`config.mk`:
```
export PLATFORM = asap7
export DESIGN_NAME = ucode_sequencer
export DESIGN_NICKNAME = d
export VERILOG_FILES = /design/src/rtl/ucode_sequencer.sv
export SDC_FILE = /design/constraint.sdc
export NUM_CORES = 2
export LEC_CHECK = 0
export ABC_AREA = 0
export BUFFER_PORTS_ARGS = -buffer_cell BUFx4_ASAP7_75t_R
export CAP_MARGIN = 10
export CORE_ASPECT_RATIO = 1.75
export CORE_MARGIN = 1
export CORE_UTILIZATION = 50
export CORNER = TC
export DETAILED_ROUTE_END_ITERATION = 12
export GPL_TIMING_DRIVEN = 0
export PLACE_DENSITY = 0.66
export SLEW_MARGIN = 20
export SYNTH_ARGS = -nofsm -noshare
export SYNTH_HDL_FRONTEND = slang
export SYNTH_SLANG_ARGS = --single-unit
export TNS_END_PERCENT = 100
```
`constraint.sdc`:
```
# times in ps, capacitances in fF
create_clock -name clk -period 610 [get_ports clk]
set_clock_uncertainty 20 [all_clocks]
set_input_delay 122 -clock clk [delete_from_list [all_inputs] [get_ports clk]]
set_output_delay 122 -clock clk [all_outputs]
set_load 1 [all_outputs]
```
`src/rtl/ucode_sequencer.sv`:
```
`default_nettype none
// ============================================================================
// Module      : ucode_sequencer
// Description : Table-driven micro-step sequencer; per-opcode programmable
//               base/length with a zero-conditional alternate path.
// Revision    : 1.0 - initial release
// ============================================================================
module ucode_sequencer #(
    parameter int unsigned OP_W     = 6,
    parameter int unsigned SIG_W    = 6,
    parameter int unsigned STEP_W   = 3,
    parameter int unsigned FETCH_OP = 1,
    parameter int unsigned HALT_OP  = 57,
    parameter int unsigned NOP_SIG  = 56
) (
    input  logic                            clk,
    input  logic                            rst_n,
    input  logic                            start,
    input  logic [OP_W-1:0]                 ir_out,
    input  logic                            z_in,
    input  logic                            cfg_we,
    input  logic [OP_W-1:0]                 cfg_addr,
    input  logic [2*SIG_W+2*STEP_W+1-1:0]   cfg_data,
    output logic [SIG_W-1:0]                sm_sig,
    output logic [OP_W-1:0]                 ir_next,
    output logic                            instr_done,
    output logic                            illegal,
    output logic                            halted
);

    localparam int unsigned c_CFG_W = 2*SIG_W + 2*STEP_W + 1;
    localparam int unsigned c_DEPTH = 1 << OP_W;

    localparam logic [OP_W-1:0]    c_FETCH_OP = OP_W'(FETCH_OP);
    localparam logic [OP_W-1:0]    c_HALT_OP  = OP_W'(HALT_OP);
    localparam logic [SIG_W-1:0]   c_NOP_SIG  = SIG_W'(NOP_SIG);
    localparam logic [STEP_W-1:0]  c_STEP_ONE = STEP_W'(1);
    localparam logic [c_CFG_W-1:0] c_FETCH_ENTRY =
        {1'b0, STEP_W'(0), SIG_W'(0), STEP_W'(3), SIG_W'(1)};

    typedef enum logic [0:0] {
        ST_RUN  = 1'b0,
        ST_HALT = 1'b1
    } state_t;

    state_t              state_q, state_d;
    logic [STEP_W-1:0]   step_q, step_d;
    logic [OP_W-1:0]     cur_op_q, cur_op_d;
    logic [SIG_W-1:0]    sel_base_q, sel_base_d;
    logic [STEP_W-1:0]   sel_len_q, sel_len_d;
    logic [SIG_W-1:0]    sm_sig_q, sm_sig_d;
    logic [OP_W-1:0]     ir_next_q, ir_next_d;
    logic                instr_done_q, instr_done_d;
    logic                illegal_q, illegal_d;
    logic                halted_q, halted_d;

    logic [c_CFG_W-1:0]  table_q [c_DEPTH];

    logic [c_CFG_W-1:0]  w_entry;
    logic [SIG_W-1:0]    w_sel_base;
    logic [STEP_W-1:0]   w_sel_len;
    logic                w_use_z;

    // Table resets to its boot contents so a reset always re-enters a sane fetch loop.
    always_ff @(posedge clk or negedge rst_n) begin
        if (!rst_n) begin
            for (int unsigned i = 0; i < c_DEPTH; i++) begin
                table_q[i] <= (i == FETCH_OP) ? c_FETCH_ENTRY : '0;
            end
        end else if (cfg_we) begin
            table_q[cfg_addr] <= cfg_data;
        end
    end

    assign w_entry    = table_q[ir_out];
    assign w_use_z    = w_entry[2*SIG_W+2*STEP_W] & z_in;
    assign w_sel_base = w_use_z ? w_entry[SIG_W+STEP_W +: SIG_W]
                                : w_entry[0 +: SIG_W];
    assign w_sel_len  = w_use_z ? w_entry[2*SIG_W+STEP_W +: STEP_W]
                                : w_entry[SIG_W +: STEP_W];

    always_ff @(posedge clk or negedge rst_n) begin
        if (!rst_n) begin
            state_q      <= ST_RUN;
            step_q       <= '0;
            cur_op_q     <= '0;
            sel_base_q   <= '0;
            sel_len_q    <= '0;
            sm_sig_q     <= c_NOP_SIG;
            ir_next_q    <= c_FETCH_OP;
            instr_done_q <= 1'b0;
            illegal_q    <= 1'b0;
            halted_q     <= 1'b0;
        end else begin
            state_q      <= state_d;
            step_q       <= step_d;
            cur_op_q     <= cur_op_d;
            sel_base_q   <= sel_base_d;
            sel_len_q    <= sel_len_d;
            sm_sig_q     <= sm_sig_d;
            ir_next_q    <= ir_next_d;
            instr_done_q <= instr_done_d;
            illegal_q    <= illegal_d;
            halted_q     <= halted_d;
        end
    end

    always_comb begin
        state_d      = state_q;
        step_d       = step_q;
        cur_op_d     = cur_op_q;
        sel_base_d   = sel_base_q;
        sel_len_d    = sel_len_q;
        sm_sig_d     = sm_sig_q;
        ir_next_d    = ir_next_q;
        instr_done_d = 1'b0;
        illegal_d    = 1'b0;
        halted_d     = halted_q;

        case (state_q)
            ST_RUN: begin
                if (start) begin
                    if (step_q == '0) begin
                        if (ir_out == c_HALT_OP) begin
                            sm_sig_d = c_NOP_SIG;
                            halted_d = 1'b1;
                            state_d  = ST_HALT;
                        end else if (w_sel_len == '0) begin
                            sm_sig_d  = c_NOP_SIG;
                            illegal_d = 1'b1;
                            ir_next_d = c_FETCH_OP;
                        end else begin
                            cur_op_d   = ir_out;
                            sel_base_d = w_sel_base;
                            sel_len_d  = w_sel_len;
                            sm_sig_d   = w_sel_base;
                            if (w_sel_len == c_STEP_ONE) begin
                                instr_done_d = 1'b1;
                                if (ir_out != c_FETCH_OP) begin
                                    ir_next_d = c_FETCH_OP;
                                end
                            end else begin
                                step_d = c_STEP_ONE;
                            end
                            // Fetch hands the IR back to memory on its first step.
                            if (ir_out == c_FETCH_OP) begin
                                ir_next_d = '0;
                            end
                        end
                    end else begin
                        sm_sig_d = sel_base_q + SIG_W'(step_q);
                        if (step_q == sel_len_q - c_STEP_ONE) begin
                            instr_done_d = 1'b1;
                            step_d       = '0;
                            if (cur_op_q != c_FETCH_OP) begin
                                ir_next_d = c_FETCH_OP;
                            end
                        end else begin
                            step_d = step_q + c_STEP_ONE;
                        end
                    end
                end
            end
            ST_HALT: begin
                sm_sig_d = c_NOP_SIG;
                halted_d = 1'b1;
            end
            default: begin
                state_d = ST_RUN;
            end
        endcase
    end

    assign sm_sig     = sm_sig_q;
    assign ir_next    = ir_next_q;
    assign instr_done = instr_done_q;
    assign illegal    = illegal_q;
    assign halted     = halted_q;

endmodule
`default_nettype wire

```
---- Word level (Yosys, flattened, before mapping) ----
Index checks and enable logic that the tools add are counted.
cells by class
  add/sub/neg operators ................... 3
  order comparisons ....................... 3
  reduce and logical (&&, ||, !) cells .... 9
  mux-type cells .......................... 46
  bitwise gates (word level) .............. 6
  equal/unequal tests ..................... 14
operators by type and width
  operator                                                                count
  1216-bit bitwise mux                                                    1
  19-bit binary-select mux with 6-bit select                              1
  19-bit demux with 6-bit select                                          1
  6-bit 2-to-1 mux                                                        13
  19-bit 2-to-1 mux                                                       3
  1-bit 2-to-1 mux                                                        19
  3-bit 2-to-1 mux                                                        6
  7-bit >= comparator (second input constant)                             2
  6-bit NOT with 7-bit output                                             2
  2-bit != test (second input constant)                                   6
  6-bit by 1-bit != test with 1-bit output (second input constant)        2
  6-bit one-hot mux with 2 select lines                                   1
  5-bit AND reduction                                                     2
  4-bit by 1-bit != test with 1-bit output (second input constant)        2
  7-bit by 1-bit < comparator with 1-bit output (second input constant)   1
  7-bit AND reduction                                                     1
  6-bit by 3-bit adder with 6-bit output                                  1
  6-bit by 1-bit equality test with 1-bit output (second input constant)  1
  6-bit equality test (second input constant)                             1
  3-bit logical NOT                                                       2
  2-bit nonzero test                                                      2
  3-bit by 1-bit adder with 3-bit output (second input constant)          1
  3-bit by 1-bit equality test with 1-bit output (second input constant)  1
  3-bit equality test                                                     1
  6 further kinds                                                         8
storage, ports and cells
  input bits .............................. 36
  register bits after elaboration ......... 1250
  logic and storage cells ................. 155
  output and inout port bits .............. 15

---- Logic depth before layout (Yosys ltp) ----
  word-level depth ........................ 13
  gate-level depth with buffers ........... 14

---- Worst setup path before layout ----
No wires, ideal clock.
  path kind ............................... input to register
  from .................................... input port ir_out[1]
  to ...................................... register sel_base_q[2]
  library setup time ...................... 25.9 ps
  data required time ...................... 564.1 ps
  data arrival time ....................... 470.2 ps
  cell stages on the path ................. 13
  buffers on the path ..................... 7
  path slack .............................. 93.9 ps
  cells stage by stage .................... BUFx3 -> BUFx4f -> BUFx3 -> BUFx3 -> BUFx3 -> BUFx2 -> BUFx2 -> AO21x1 -> AO21x1 -> AO32x1 -> OA21x2 -> AO221x1 -> OAI22x1
on the way
  cells in the longest elaborated chain, start to end .. 9
RTL lines
  element                                               line  text
  start: declaration                                    19    input logic [OP_W-1:0] ir_out,
  6-bit NOT with 7-bit output (implied by the code)     75    assign w_entry = table_q[ir_out];
  19-bit binary-select mux with 6-bit select            75
  19-bit 2-to-1 mux (implied by the code) (2 in a row)  75
  1-bit bitwise AND                                     76    assign w_use_z = w_entry[2*SIG_W+2*STEP_W] & z_in;
  3-bit 2-to-1 mux                                      79    assign w_sel_len = w_use_z ? w_entry[2*SIG_W+STEP_W +: STEP_W]
  3-bit logical NOT                                     128   end else if (w_sel_len == '0) begin
  1-bit NOT (no line)                                   -
  5-bit AND reduction (no line)                         -
  end signal: assignment                                98    sel_base_q <= sel_base_d;
  end: declaration                                      49    logic [SIG_W-1:0] sel_base_q, sel_base_d;
Several ways; a longest one is shown, not always the timed one. The select of a mux whose other input is x is not followed.
A chain may end at the register's enable or synchronous reset.

---- Worst setup path after layout ----
  from .................................... input port ir_out[0]
  to ...................................... register sel_base_q[2]
The elaborated chain is that of the path after synthesis.

==> metrics.yaml <==
outcome:
  status: "complete, but fails checks"
  violations: "setup timing"
setup_path:
  crit_path_end_kind: "flip-flop"
  cp.arrival_ps: 709
  worst-r2r-setup-slack_ps: 130
  crit_fanout: 10
  rr_endpoint: "illegal$_DFF_PN0_"
  timing.rr.start: "table_q[320]$_DFFE_PN0P_"
  cp.required_ps: 666
  start_kind: "input port"
  rr_worst_depth: 9
  critPathKind: "input port to flip-flop"
detailed_routing:
  vias: 78200
  wire_per_inst_um: 4.71
  routed-wl-m4_mm: 6.36
  route.m3.wl_mm: 19.6
  routed_wl_mm: 41.0
  viasPerCell: 8.98
  ant_nets: 0
  m2Wirelength_mm: 9.49
  drt_iter0_drc: 2668
  drt_pass1_iterations: 4
  drc: 0
finish:
  fillCellCount: 10200
  seq_area_sq_um: 472
  area_growth_pct: 11.8
  multi_input_area_sq_um: 412
  diodes: 0
  final_cells: 8711
  utilization_pct: 56.3
  finalInstanceArea_sq_mm: 0.00107
  fin_nets: 8169
  drive_gt1_share_pct: 20.4
synth:
  yosysWarningCount: 1
  synth_top_area_share_pct: 49.5
  synthFlopType: "DFFASRHQNx1"
  netlist_area_sq_um: 953
  synth_cell_types: 43
  yosysSeqAreaShare_pct: 49.5
  syn-instance-count: 6782
  synth-async-reset-ratio_pct: 100
  yosysTopAreaCell: "DFFASRHQNx1"
  syn_avg_cell_area_sq_um: 0.141
  synth_seq_cells: 1245
  synthTopCellsByArea: "DFFASRHQNx1 (50%), AO21x1 (13%), NOR2x1 (11%), OA211x2 (5.6%), BUFx2 (4.6%)"
grt:
  grt_pass1_wl_mm: 52.6
  overflow: 0
  grtUsageTotal_pct: 22.8
  grt_max_degree: 112
  grt_pass1_vias: 63600
die:
  die-area_sq_mm: 0.00209
  die_h_um: 59.8
  coreArea_sq_mm: 0.00189
  rows: 213
  initial_utilization_pct: 50.3
  io_pins: 51
  dieWidth_um: 35.0
sta:
  setup_violations: 9
  fin_crit_ps: 653
  drv_slew: 0
  worst_pin_slew_ps: 245
  slew_headroom_pct: 23.3
  hold_viol_final: 0
  setup_slack_ps: -43.2
  rsz0062_at_grt: "no"
  max_freq_mhz: 1530
  min_period_over_period_pct: 107
placement:
  placedCellCount: 8600
  hpwlAfterDp_mm: 30.0
  place_area_sq_mm: 0.00103
  io_buffers: 22
  post-place-ws_ps: -121
  gp_congestion: 0.737
clocking:
  clk_pin_slew_ps: 17
  cts_buffers: 60
  cts_sinks: 1245
  clockRootBuffer: "BUFx16f"
  clk_path_buf_depth: 3
  cts_tree: "built"
  insertion_delay_ps: 110
  cts-htree-levels: 2
job:
  drv_cap: 0
hold_path:
  hp-class: "input port to asynchronous set/reset pin"
power:
  p_leak_uw: 0.701
  vdd_ir_drop_max_uv: 3550
  power_density_mw_per_mm2: 6840
metal layers:
metal	vias up	GRT usage (%)	part of all wire, %
M7	-	1.38	0.75
M6	50	0.693	0.56
M5	162	17.1	12
M4	1710	10.0	15
M3	8668	46.3	48
M2	43800	38.6	23
M1	23900	-	-
kinds of logic after synthesis:
| kind of cell | count (synthesis) | synth area share [%] |
|---|---|---|
| xor+xnor | 3 | 0.0505 |
| flops | 1245 | 49.5 |
| simple gates | 2262 | 20.9 |
| buf+inv | 1112 | 7.26 |
| fa+ha+maj | 2 | 0.0428 |
| compound gates | 2156 | 22.3 |
| other cells | 2 | 0.00918 |
worst max-delay path, cell delays in order:
cell	delay, ps
BUFx6f	17
BUFx4f	29
BUFx2	61
BUFx2	65
BUFx2	62
BUFx3	64
OA211x2	38
OR3x1	18
AND3x1	40
AO21x1	39
AOI211x1	26
AO221x1	46
OAI22x1	19
registers in the layout, summed over array words and instances, names as in the netlist:
name,cells
table_q,1216
cur_op_q,6
sel_base_q,6
sm_sig,6
sel_len_q,3
step_q,3
halted,1
illegal,1
instr_done,1
ir_next,1
state_q,1
report_power, final:
group | switching, uW | internal (uW) | total (uW)
clock | 878 | 1150 | 2030
combinational | 959 | 974 | 1930
sequential | 421 | 2920 | 3340
total | 2260 | 5040 | 7300
cell type report:
class,instances,area share (%)
clock buffers,98,2.96
flip-flops and latches,1245,44.3
clock inverters,11,0.0998
repair buffers,41,0.968
plain buffers,651,4.60
well taps,533,1.46
inverters,459,1.88
tie cells,1250,5.13
multi-input cells,4423,38.6
worst max-delay path by stage:
stage                     startpoint                         to  cells after the start
after floorplan            ir_out[1]  sel_base_q[2]$_DFFE_PN0P_                     13
after global placement         rst_n  table_q[1184]$_DFFE_PN1P_                      1
after detailed placement   ir_out[1]      sm_sig[4]$_DFFE_PN1P_                     13
after CTS                  ir_out[0]      sm_sig[2]$_DFFE_PN0P_                     13
after global routing       ir_out[0]  sel_base_q[2]$_DFFE_PN0P_                     13
final                      ir_out[0]  sel_base_q[2]$_DFFE_PN0P_                     13
cell usage after synthesis (3+ instances only):
library cell / n
AND3x1: 98
AND2x2: 255
AO21x1: 1430
AO222x2: 6
NAND2x1: 430
AO221x1: 15
OAI22x1: 7
BUFx6f: 5
AO22x1: 3
BUFx3: 38
NOR2x1: 1227
NAND3x1: 4
AND4x1: 25
BUFx2: 603
OR4x1: 7
AOI22x1: 20
AOI221x1: 6
OAI21x1: 85
AOI21x1: 3
INVx1: 458
OR2x2: 32
AOI211x1: 5
OA21x2: 80
OA22x2: 4
OA33x2: 19
AO32x1: 7
OR3x1: 181
DFFASRHQNx1: 1245
OA211x2: 460
BUFx4f: 5
what timing repair did:
item	in CTS	in global routing
gates cloned	0	0
endpoints found under the setup margin	3	4
hold buffers	1	0
setup buffers	0	0
hold endpoints to repair	49	0
resized for setup	1	1
pin swaps	0	0
through the flow:
step / hold slack (ps) / total power (uW) / TNS (ps)
floorplan: 34.2 / 4820 / 0
global placement: 36.0 / 5300 / -956434
detailed placement: 36.8 / 5250 / -1884
CTS: 3.27 / 7210 / 0
global route: 12.9 / 7400 / 0
finish: 17.4 / 7300 / -175
cell usage in the layout, fill, tap and decap left out, drive strengths merged:
cell       instances
AO21            1430
DFFASRHQN       1245
TIEHI           1245
NOR2            1227
BUF              790
INV              470
OA211            460
NAND2            430
AND2             255
OR3              181
AND3              98
OAI21             85
OA21              80
OR2               32
AND4              25
AOI22             20
OA33              19
AO221             15
AO32               7
OAI22              7
OR4                7
AO222              6
AOI221             6
AOI211             5
TIELO              5
OA22               4
NAND3              4
AO22               3
AOI21              3
AO211              2
OR5                2
OA31               2
XNOR2              2
FA                 2
AO31               1
OA221              1
XOR2               1
NOR3               1
Power figures use the tool's default switching activity.
